### src/rtl/risc_pkg.sv
// rtl/risc_pkg.sv - shared types and encodings for the RISC datapath controller
// Contents: state_t (controller states), opcode/op field values,
//           nsel/vsel select encodings, instruction classification helpers.
package risc_pkg;

    typedef enum logic [2:0] {
        S_WAIT      = 3'd0,
        S_DECODE    = 3'd1,
        S_WRITE_IMM = 3'd2,
        S_GET_A     = 3'd3,
        S_GET_B     = 3'd4,
        S_ALU       = 3'd5,
        S_WRITE_REG = 3'd6
    } state_t;

    localparam logic [2:0] OP_MOV = 3'b110;
    localparam logic [2:0] OP_ALU = 3'b101;

    localparam logic [1:0] MOV_IMM = 2'b10;
    localparam logic [1:0] MOV_REG = 2'b00;
    localparam logic [1:0] ALU_ADD = 2'b00;
    localparam logic [1:0] ALU_CMP = 2'b01;
    localparam logic [1:0] ALU_AND = 2'b10;
    localparam logic [1:0] ALU_MVN = 2'b11;

    localparam logic [1:0] NSEL_RN = 2'b00;
    localparam logic [1:0] NSEL_RD = 2'b01;
    localparam logic [1:0] NSEL_RM = 2'b10;

    localparam logic [1:0] VSEL_C     = 2'd0;
    localparam logic [1:0] VSEL_PC    = 2'd1;
    localparam logic [1:0] VSEL_IMM8  = 2'd2;
    localparam logic [1:0] VSEL_MDATA = 2'd3;

    // Instructions that pass a single operand through the shifter with A forced to 0.
    function automatic logic is_unary(input logic [2:0] opc, input logic [1:0] op);
        return (opc == OP_MOV && op == MOV_REG) || (opc == OP_ALU && op == ALU_MVN);
    endfunction

    function automatic logic is_cmp(input logic [2:0] opc, input logic [1:0] op);
        return opc == OP_ALU && op == ALU_CMP;
    endfunction

endpackage

### src/rtl/risc_controller.sv
// rtl/risc_controller.sv - Moore FSM sequencing the RISC register/ALU datapath
// Ports: clk, reset_n (async active-low); s start request, opcode/op decoder
//        fields; w ready, nsel register select, loada/loadb/loadc/loads load
//        enables, asel/bsel ALU input selects, vsel writeback select, write
//        register-file strobe, illegal undefined-instruction pulse.
module risc_controller
    import risc_pkg::*;
#(
    parameter int VSEL_W = 2
) (
    input  logic              clk,
    input  logic              reset_n,
    input  logic              s,
    input  logic [2:0]        opcode,
    input  logic [1:0]        op,
    output logic              w,
    output logic [1:0]        nsel,
    output logic              loada,
    output logic              loadb,
    output logic              loadc,
    output logic              loads,
    output logic              asel,
    output logic              bsel,
    output logic [VSEL_W-1:0] vsel,
    output logic              write,
    output logic              illegal
);

    state_t     state, state_next;
    logic [2:0] opc_q;
    logic [1:0] op_q;

    always_ff @(posedge clk or negedge reset_n) begin
        if (!reset_n) begin
            state <= S_WAIT;
            opc_q <= 3'b000;
            op_q  <= 2'b00;
        end else begin
            state <= state_next;
            // Fields are captured once at accept; the decoder may move on afterwards.
            if (state == S_WAIT && s) begin
                opc_q <= opcode;
                op_q  <= op;
            end
        end
    end

    always_comb begin
        state_next = S_WAIT;
        case (state)
            S_WAIT:      state_next = s ? S_DECODE : S_WAIT;
            S_DECODE: begin
                case ({opc_q, op_q})
                    {OP_MOV, MOV_IMM}: state_next = S_WRITE_IMM;
                    {OP_MOV, MOV_REG}: state_next = S_GET_B;
                    {OP_ALU, ALU_ADD},
                    {OP_ALU, ALU_CMP},
                    {OP_ALU, ALU_AND}: state_next = S_GET_A;
                    {OP_ALU, ALU_MVN}: state_next = S_GET_B;
                    default:           state_next = S_WAIT;
                endcase
            end
            S_WRITE_IMM: state_next = S_WAIT;
            S_GET_A:     state_next = S_GET_B;
            S_GET_B:     state_next = S_ALU;
            S_ALU:       state_next = is_cmp(opc_q, op_q) ? S_WAIT : S_WRITE_REG;
            S_WRITE_REG: state_next = S_WAIT;
            default:     state_next = S_WAIT;
        endcase
    end

    always_comb begin
        w       = 1'b0;
        nsel    = NSEL_RN;
        loada   = 1'b0;
        loadb   = 1'b0;
        loadc   = 1'b0;
        loads   = 1'b0;
        asel    = 1'b0;
        bsel    = 1'b0;
        vsel    = VSEL_W'(VSEL_C);
        write   = 1'b0;
        illegal = 1'b0;
        case (state)
            S_WAIT: w = 1'b1;
            S_DECODE: begin
                // Flag anything the dispatch above would not route to a datapath state.
                case ({opc_q, op_q})
                    {OP_MOV, MOV_IMM}, {OP_MOV, MOV_REG},
                    {OP_ALU, ALU_ADD}, {OP_ALU, ALU_CMP},
                    {OP_ALU, ALU_AND}, {OP_ALU, ALU_MVN}: illegal = 1'b0;
                    default:                              illegal = 1'b1;
                endcase
            end
            S_WRITE_IMM: begin
                vsel  = VSEL_W'(VSEL_IMM8);
                write = 1'b1;
            end
            S_GET_A: loada = 1'b1;
            S_GET_B: begin
                nsel  = NSEL_RM;
                loadb = 1'b1;
            end
            S_ALU: begin
                asel  = is_unary(opc_q, op_q);
                loadc = !is_cmp(opc_q, op_q);
                loads = is_cmp(opc_q, op_q);
            end
            S_WRITE_REG: begin
                nsel  = NSEL_RD;
                write = 1'b1;
            end
            default: w = 1'b1;
        endcase
    end

endmodule

### config.mk
export PLATFORM = ihp-sg13g2
export DESIGN_NAME = risc_controller
export DESIGN_NICKNAME = d
export VERILOG_FILES = /design/src/rtl/risc_pkg.sv /design/src/rtl/risc_controller.sv
export SDC_FILE = /design/constraint.sdc
export NUM_CORES = 1
export LEC_CHECK = 0
export BUFFER_PORTS_ARGS = -buffer_cell sg13g2_buf_2
export CORE_AREA = 20 20 83 86
export CTS_CLUSTER_DIAMETER = 60
export DETAILED_ROUTE_END_ITERATION = 16
export DIE_AREA = 0 0 103 106
export PLACE_DENSITY_LB_ADDON = 0.12
export SLEW_MARGIN = 20
export SYNTH_ARGS = -nofsm -noshare
export SYNTH_HDL_FRONTEND = slang
export SYNTH_SLANG_ARGS = --single-unit
export TNS_END_PERCENT = 10
### constraint.sdc
create_clock -name clk -period 1.04 [get_ports clk]
set_clock_uncertainty 0.05 [all_clocks]
set_input_delay 0.052 -clock clk [delete_from_list [all_inputs] [get_ports clk]]
set_output_delay 0.052 -clock clk [all_outputs]
set_load 0.02 [all_outputs]
Word level (Yosys, flattened, before mapping) --
Index checks and enable logic that the tools add are counted.
Word-level totals: output and inout bits 13, memories 0, bits in writable memories 0, latch bits 0, memory bits (read-only) 0, input port bits 8, logic and storage cells 47, register bits after elaboration 8
Operators by class: multiplexer cells 15, multipliers 0, reduce and logical (&&, ||, !) cells 13, shifts and indexed selects 0, divide/modulo/power cells 0, $lt $le $gt $ge 0, bitwise operators 0, equal/unequal tests 16, add/sub/neg operators 0
Operator list (number):
- $eq 5x5->1 const B | 6
- $eq 3x3->1 const B | 5
- $pmux 3 s5 | 1
- $reduce_or 6->1 | 2
- $mux 1 | 10
- $pmux 3 s3 | 1
- $eq 3x2->1 const B | 2
- $logic_and 1x1->1 | 4
- $pmux 2 s2 | 1
- $reduce_or 2->1 | 2
- $eq 3x1->1 const B | 1
- $logic_not 3->1 | 1
- $mux 3 | 1
- $reduce_or 3->1 | 1
- $eq 2x1->1 const B | 1
- $eq 2x2->1 const B | 1
- $logic_not 2->1 | 1
- $mux 2 | 1
- $logic_not 1->1 | 1
- $logic_or 1x1->1 | 1

Depth between registers and ports, before layout --
Gate-level depths: netlist of run 1.
depth in word-level cells 4, mapped depth 4, mapped depth without buffers 4

Worst setup path after synthesis of run 1 --
No wires, ideal clock.
kind reg2reg, from register opc_q[0], to register state[2], stages on the path, launching flop included 5, clock period less this slack 0.823 ns, setup slack 0.217 ns, required time 0.852 ns, arrival time 0.635 ns, cells stage by stage dfrbpq_1 nor2b_2 and3_1 o21ai_1 a221oi_1
Between the ends: longest elaborated chain between the ends 4
Ends and longest elaborated chain:
- from (decl) | RTL line risc_controller.sv:30 | logic [2:0] opc_q;
- from (signal assigned) | RTL line risc_controller.sv:42 | opc_q <= opcode;
- $eq 5x5->1 / $eq 3x3->1 (equally long branches) | RTL line risc_controller.sv:53, risc_pkg.sv:41
- $reduce_or 3->1 (tied with other cells) | RTL line risc_controller.sv:53 | case ({opc_q, op_q})
- $pmux 3 s3 / $mux 3 (equally long branches) | RTL line risc_controller.sv:53, risc_controller.sv:66
- $pmux 3 s5 * | RTL line risc_controller.sv:50 | case (state)
- net state_next[2] | RTL line risc_controller.sv:29 | state_t state, state_next;
- to (signal assigned) | RTL line risc_controller.sv:39 | state <= state_next;
- to (decl) | RTL line risc_controller.sv:29
The timed path passes the listed nets; every way through them passes the cells marked *. A chain may end at the register's enable or synchronous reset.

Worst setup path in the final report of run 1 --
from register state[0], to output port loads
Between the ends: longest elaborated chain between the ends 2
Ends and longest elaborated chain:
- $eq 3x3->1 | RTL line risc_controller.sv:84 | case (state)
- $mux 1 | RTL line risc_controller.sv:84
- to (decl) | RTL line risc_controller.sv:21 | output logic loads,
Every way passes these cells.

==> run summary, run 1 <==
syn_area_per_cell -> 15.91 um2
Die X -> 103 um
FMAX -> 997.6 MHz
Rows -> 16
PortBufs -> 18
max-fanout violation count -> 0
count leader, synth -> dfrbpq_1
Yosys top cell by area -> dfrbpq_1
Startpoint Class -> register
share of layout cells above drive strength 1 -> 0.3929
Syn Std Cell Area -> 954.4 um2
Worst EP arrival -> 0.90 ns
max_cap viols -> 0
CP max stage delay -> 0.22 ns
actual slew at the worst max-slew pin -> 0.1960 ns
CP cell instances -> buf_1 > nand3b_1 > nor4_1 > buf_2
Core ar. -> 3774 um2
deepest clock path buffer count -> 2
reg2reg path depth -> 5
via count -> 458
power per cell area -> 1267 nW/um2
Well Taps -> 0
slowest stage cell, crit path -> dfrbpq_2
Crit. End Element -> output port
antenna violations before repair -> 0
nets@finish -> 94
post-route setup slack -> 0.03758 ns
Placed Cells -> 80
Die ar. -> 10920 um2
Final Core Density -> 0.3163
Worst R2R End -> state[2]$_DFF_PN0_
Hold Path Cell Cnt -> 2
CP top delay family -> simple AND/OR/NAND/NOR gates
GRT Residual Overflow -> 0
top_reg_cell synth -> dfrbpq_1
fin crit share -> 0.9639
CTS root buf -> buf_2
Hold Path Class -> primary input to register
Synth top area share -> 0.4106
min cycle time layout -> 1.002 ns
Total GRT Usage -> 0.02726
Min-Delay Startpoint -> op[1]
Reg2Reg Setup Slack -> 0.09 ns
Slew Viols, Final -> 0
DRC -> 0
Setup Crit Path Kind -> register to output port
Skew-Pair Late Insertion Delay -> 0.15 ns
Top Ports -> 21
Die Y -> 106 um
status -> finished, final reports clean
Initial Util -> 0.2529
synth top area cells -> dfrbpq_1, mux2_1, and2_1, nand3b_1, nor2_1
dpl hpwl -> 1684 um
unrepaired setup endpoints after global routing -> true
GPL Wtd Cong -> 0.5006
Clk pin slew, worst setup/hold paths -> 0.05 ns
clk sinks -> 8
Critical Path RT -> 0.94 ns
pre-CTS WS -> 0.1113 ns
initial DRC count -> 15
Lkg Pwr -> 164.3 nW
Mapped Cells -> 60
synth cell count leaders -> dfrbpq_1, mux2_1, and2_1, nor2_1, inv_1
R2R Path Start -> opc_q[0]$_DFFE_PN0P_
vias in the first global route -> 490
Final ANT Viol Nets -> 0
final WL -> 2074 um
CTS H-tree lvls -> 1
TritonCTS buffer count -> 3
max_slew headroom -> 0.9218
Non-Filler Instances -> 84
setup TNS -> 0 ns
# setup viols final -> 0
largest net degree at the start of global routing -> 9
Buf/Inv on CP -> 2
sequential element share of the synthesized area -> 0.4106
final hold vios -> 0
count of different cell masters after synthesis -> 23
Seq cells post-synth -> 8
DRT Pass-1 Iters -> 4
WL/cell -> 24.69 um
diode count -> 0
Syn. warnings -> 1
vias per inst -> 5.452
Area Growth Syn to Fin -> 25.10%
first-pass GRT wire length -> 3168 um
WHS -> 0.04207 ns
CTS tree -> built
maximum vdd drop -> 0.01118 V
WHS Endpoint -> op_q[1]$_DFFE_PN0P_
Max Fanout on Critical Path -> 6
==> worst max-delay path by stage <==
| stage | start | end | slack, ns | depth (start not counted) |
|---|---|---|---|---|
| after global placement | opc_q[0]$_DFFE_PN0P_ | state[2]$_DFF_PN0_ | 0.1 | 4 |
| after global routing | state[0]$_DFF_PN0_ | loads | -0.05 | 4 |
| after CTS | opc_q[0]$_DFFE_PN0P_ | asel | 0.01 | 5 |
| final | state[0]$_DFF_PN0_ | loads | 0.04 | 4 |
| after floorplan | opc_q[0]$_DFFE_PN0P_ | state[2]$_DFF_PN0_ | 0.22 | 4 |
| after detailed placement | opc_q[0]$_DFFE_PN0P_ | state[2]$_DFF_PN0_ | 0.11 | 4 |
==> layer usage <==
layer | routed length (um) | up-vias | global-route usage
Metal1 | - | 256 | -
Metal2 | 1123 | 196 | 0.06989
Metal4 | 20 | 0 | 0
Metal5 | 0 | - | 0
Metal3 | 930 | 6 | 0.04312
==> through the flow <==
stage	power, W	area [um2]
6_report	0.001513	1194
5_1_grt	0.001618	1194
4_1_cts	0.001479	1147
3_5_place_dp	0.001354	1118
3_3_place_gp	0.001358	1118
2_1_floorplan	0.001171	961.6
==> placed cells by master, fill, tap and decap left out <==
master,n
buf_1,7
nor2_1,5
nor3_2,1
nand2b_2,1
nor4_2,3
and2_1,5
dfrbpq_1,4
nor4_1,1
a21oi_1,2
nor2b_1,3
o21ai_1,3
tielo,2
and3_1,1
inv_1,4
mux2_1,6
dfrbpq_2,4
nand3_1,1
nor2_2,1
mux2_2,1
nand3b_1,3
buf_2,21
a221oi_1,2
nand2_1,2
nor2b_2,1
==> worst register-to-register path: stages (launching register included) <==
cell	delay [ns]
dfrbpq_2	0.22
nor2b_2	0.12
and3_1	0.13
o21ai_1	0.08
buf_1	0.08
a221oi_1	0.13
==> flip-flops by register name (all words and copies together), names as in the netlist <==
name	count
op_q	2
opc_q	3
state	3
==> report_power, final <==
group / switching [W] / internal, W
clock: 0.0000625 / 0.0000570
combinational: 0.000305 / 0.000329
sequential: 0.000138 / 0.000622
total: 0.000505 / 0.00101
==> area by class of cell <==
| cell class | count | area, um2 |
|---|---|---|
| clock buffers | 3 | 27.22 |
| fillers | 266 | 2580 |
| inverters | 4 | 21.77 |
| multi-input cells | 42 | 517.1 |
| flip-flops and latches | 8 | 399.2 |
| tie cells | 2 | 14.52 |
| repair buffers | 25 | 214.1 |
==> kinds of logic after synthesis <==
family                 Yosys count  synth area share
other                            1          0.007605
DFF                              8            0.4106
AOI/OAI and AO/OA                7           0.07795
muxes                            7            0.1350
buffers and inverters            9           0.07605
and+or+nand+nor                 28            0.2928
==> what timing repair did <==
action                     in CTS  in global routing
setup buffers                   0                  1
gates resized for setup         1                  7
hold endpoints to repair        0                  0
hold buffers                    0                  0
setup endpoints to repair       1                  4
pin swaps                       0                  1
(Power assumes the default switching activity.)
==> run 2, diff against run 1 <==
--- a/config.mk
+++ b/config.mk
@@ -7,6 +7,7 @@
 export LEC_CHECK = 0
 export BUFFER_PORTS_ARGS = -buffer_cell sg13g2_buf_2
 export CORE_AREA = 20 20 83 86
+export CTS_BUF_LIST = sg13g2_buf_16
 export CTS_CLUSTER_DIAMETER = 60
 export DETAILED_ROUTE_END_ITERATION = 16
 export DIE_AREA = 0 0 103 106
==> constraint.sdc (replaced) <==
create_clock -name clk -period 0.8 [get_ports clk]
set_clock_uncertainty 0.05 [all_clocks]
set_input_delay 0.04 -clock clk [delete_from_list [all_inputs] [get_ports clk]]
set_output_delay 0.04 -clock clk [all_outputs]
set_load 0.02 [all_outputs]
==> run summary, run 2 (synthesized netlist as in run 1, its figures left out) <==
fin crit share -> 1.153
PortBufs -> 18 (unchanged)
Top Ports -> 21 (unchanged)
largest net degree at the start of global routing -> 9 (unchanged)
cell area after placement -> 1194 um2 (+6.8%)
Largest regs -> opc_q: 3 flops, state: 3 flops, op_q: 2 flops
Slew Viols, Final -> 0 (unchanged)
DRT Pass-1 Iters -> 4 (unchanged)
Die ar. -> 10920 um2 (unchanged)
Area Growth Syn to Fin -> 48.10%
switching pwr -> 0.0007734 W (+53%)
Setup Crit Path Kind -> register to output port
Die X -> 103 um (unchanged)
max_cap viols -> 0 (unchanged)
Int Pwr -> 0.001903 W (+89%)
Worst R2R End -> opc_q[0]$_DFFE_PN0P_
status -> finished, violations left
Reg2Reg Setup Slack -> -0.10 ns (-0.19 ns)
vias in the first global route -> 579 (+18%)
maximum vdd drop -> 0.008325 V (-26%)
routed wl Metal4 -> 9 um (-55%)
Core ar. -> 3774 um2 (unchanged)
clk sinks -> 8 (unchanged)
Comb pwr share -> 0.391 (-0.028)
Final Core Density -> 0.3745 (+0.05817)
Skew-Pair Late Insertion Delay -> 0.12 ns (-0.03 ns)
initial DRC count -> 29 (+14)
final hold vios -> 0 (unchanged)
WL/cell -> 22.49 um (-8.9%)
Clock power frac -> 0.258 (+0.179)
GPL Wtd Cong -> 0.5098 (+1.8%)
actual slew at the worst max-slew pin -> 0.3033 ns (+0.1073 ns)
Max Fanout on Critical Path -> 5 (-1)
most frequent cells in the layout -> buf_2, buf_1, mux2_1
antenna violations before repair -> 0 (unchanged)
DRC -> 0 (unchanged)
power per cell area -> 1894 nW/um2 (+49%)
share of layout cells above drive strength 1 -> 0.3918 (-0.001105)
commonest non-fill, non-tap cell in the layout -> buf_2
unrepaired setup endpoints after global routing -> true
Clk pin slew, worst setup/hold paths -> 0.02 ns (-0.03 ns)
final WL -> 2182 um (+5.2%)
Startpoint Class -> register
deepest clock path buffer count -> 2 (unchanged)
Hold Path Class -> primary input to register
diode count -> 0 (unchanged)
dpl hpwl -> 1672 um (-0.72%)
final instance area -> 1413 um2 (+18%)
Design Power -> 0.002677 W (+77%)
max-fanout violation count -> 0 (unchanged)
via count -> 507 (+11%)
Critical Path RT -> 0.71 ns (-0.23 ns)
# setup viols final -> 16 (+16)
Metal2 wire length -> 1161 um (+3.4%)
Total GRT Usage -> 0.03063 (+0.003372)
Worst EP arrival -> 0.83 ns (-0.07 ns)
reg2reg path depth -> 3 (-2)
Final ANT Viol Nets -> 0 (unchanged)
max_slew headroom -> 0.8790 (-0.04280)
vias per inst -> 5.227 (-4.1%)
CTS root buf -> buf_16
Die Y -> 106 um (unchanged)
TritonCTS buffer count -> 3 (unchanged)
first-pass GRT wire length -> 3520 um (+11%)
Min-Delay Startpoint -> opcode[1]
post-route setup slack -> -0.1221 ns (-0.1596 ns)
Reg power frac -> 0.351 (-0.151)
Well Taps -> 0 (unchanged)
nets@finish -> 106 (+13%)
min cycle time layout -> 0.9221 ns
WHS -> 0.06438 ns (+0.02231 ns)
sw frac -> 0.2889 (-0.04474)
Initial Util -> 0.2529 (unchanged)
CTS tree -> built
FMAX -> 1085 MHz
Crit. End Element -> output port
Rows -> 16 (unchanged)
Lkg Pwr -> 155.0 nW (-5.7%)
Hold Path Cell Cnt -> 2 (unchanged)
failing checks -> setup timing
R2R Path Start -> state[1]$_DFF_PN0_
WL Metal3 -> 1011 um (+8.7%)
WHS Endpoint -> opc_q[1]$_DFFE_PN0P_
GRT Residual Overflow -> 0 (unchanged)
CTS H-tree lvls -> 1 (unchanged)
## run 2: cell types whose count changed in the layout (fill, tap and decap cells not counted), sizes merged
| cell | before | now |
|---|---|---|
| buf | 28 | 40 |
| inv | 4 | 5 |
## run 2: power groups by stage
stage               logic [W]  clock network, W  registers [W]
global route          0.00115          0.000716       0.000963
finish                0.00105          0.000690       0.000940
global placement     0.000936                 0       0.000921
floorplan            0.000588                 0       0.000940
detailed placement   0.000941                 0       0.000921
CTS                   0.00104          0.000696       0.000930
## run 2: per-stage QoR
| step | instances | TNS [ns] | setup WS, ns |
|---|---|---|---|
| 3_5_place_dp | 90 | -0.7098 | -0.1071 |
| 4_1_cts | 96 | -1.237 | -0.1346 |
| 2_1_floorplan | 61 | -0.001313 | -0.001313 |
| 3_3_place_gp | 90 | -0.7010 | -0.1100 |
| 6_report | 97 | -0.9823 | -0.1221 |
| 5_1_grt | 97 | -1.850 | -0.1727 |
## run 2: final cells by class
class / count / area, um2
fill: 253 / 2361
tie: 2 / 14.52
clock buffer: 3 / 136.1
timing repair buffer: 37 / 319.3
clock inverter: 1 / 5.443
inverter: 4 / 23.59
sequential: 8 / 399.2
multi-input combinational: 42 / 515.3
## run 2: per-layer routing
layer	track usage	share of wire
Metal5	0	0
Metal4	0	0.0041
Metal3	0.05036	0.46
Metal2	0.07586	0.53
## run 2: how the worst max path moves through the flow
stage / from / endpoint / slack, ns / cells after the start
after floorplan: state[1]$_DFF_PN0_ / vsel[1] / -0.001 / 2
after global placement: state[0]$_DFF_PN0_ / opc_q[0]$_DFFE_PN0P_ / -0.11 / 3
after detailed placement: state[0]$_DFF_PN0_ / opc_q[0]$_DFFE_PN0P_ / -0.11 / 3
after CTS: opc_q[0]$_DFFE_PN0P_ / asel / -0.13 / 5
after global routing: opc_q[0]$_DFFE_PN0P_ / asel / -0.17 / 5
final: opc_q[0]$_DFFE_PN0P_ / asel / -0.12 / 5
## run 2: critical path: stages, from the launching register on
cell	delay, ns
dfrbpq_2	0.20
nor2b_2	0.12
and3_1	0.12
o21ai_1	0.09
nor2_1	0.07
buf_2	0.11
## run 2: timing repair
action                     in CTS  in global routing
hold buffers                    0                  0
pin swaps                       6                  4
setup endpoints to repair      17                 16
resized for setup              10                  3
setup buffers                   2                  1
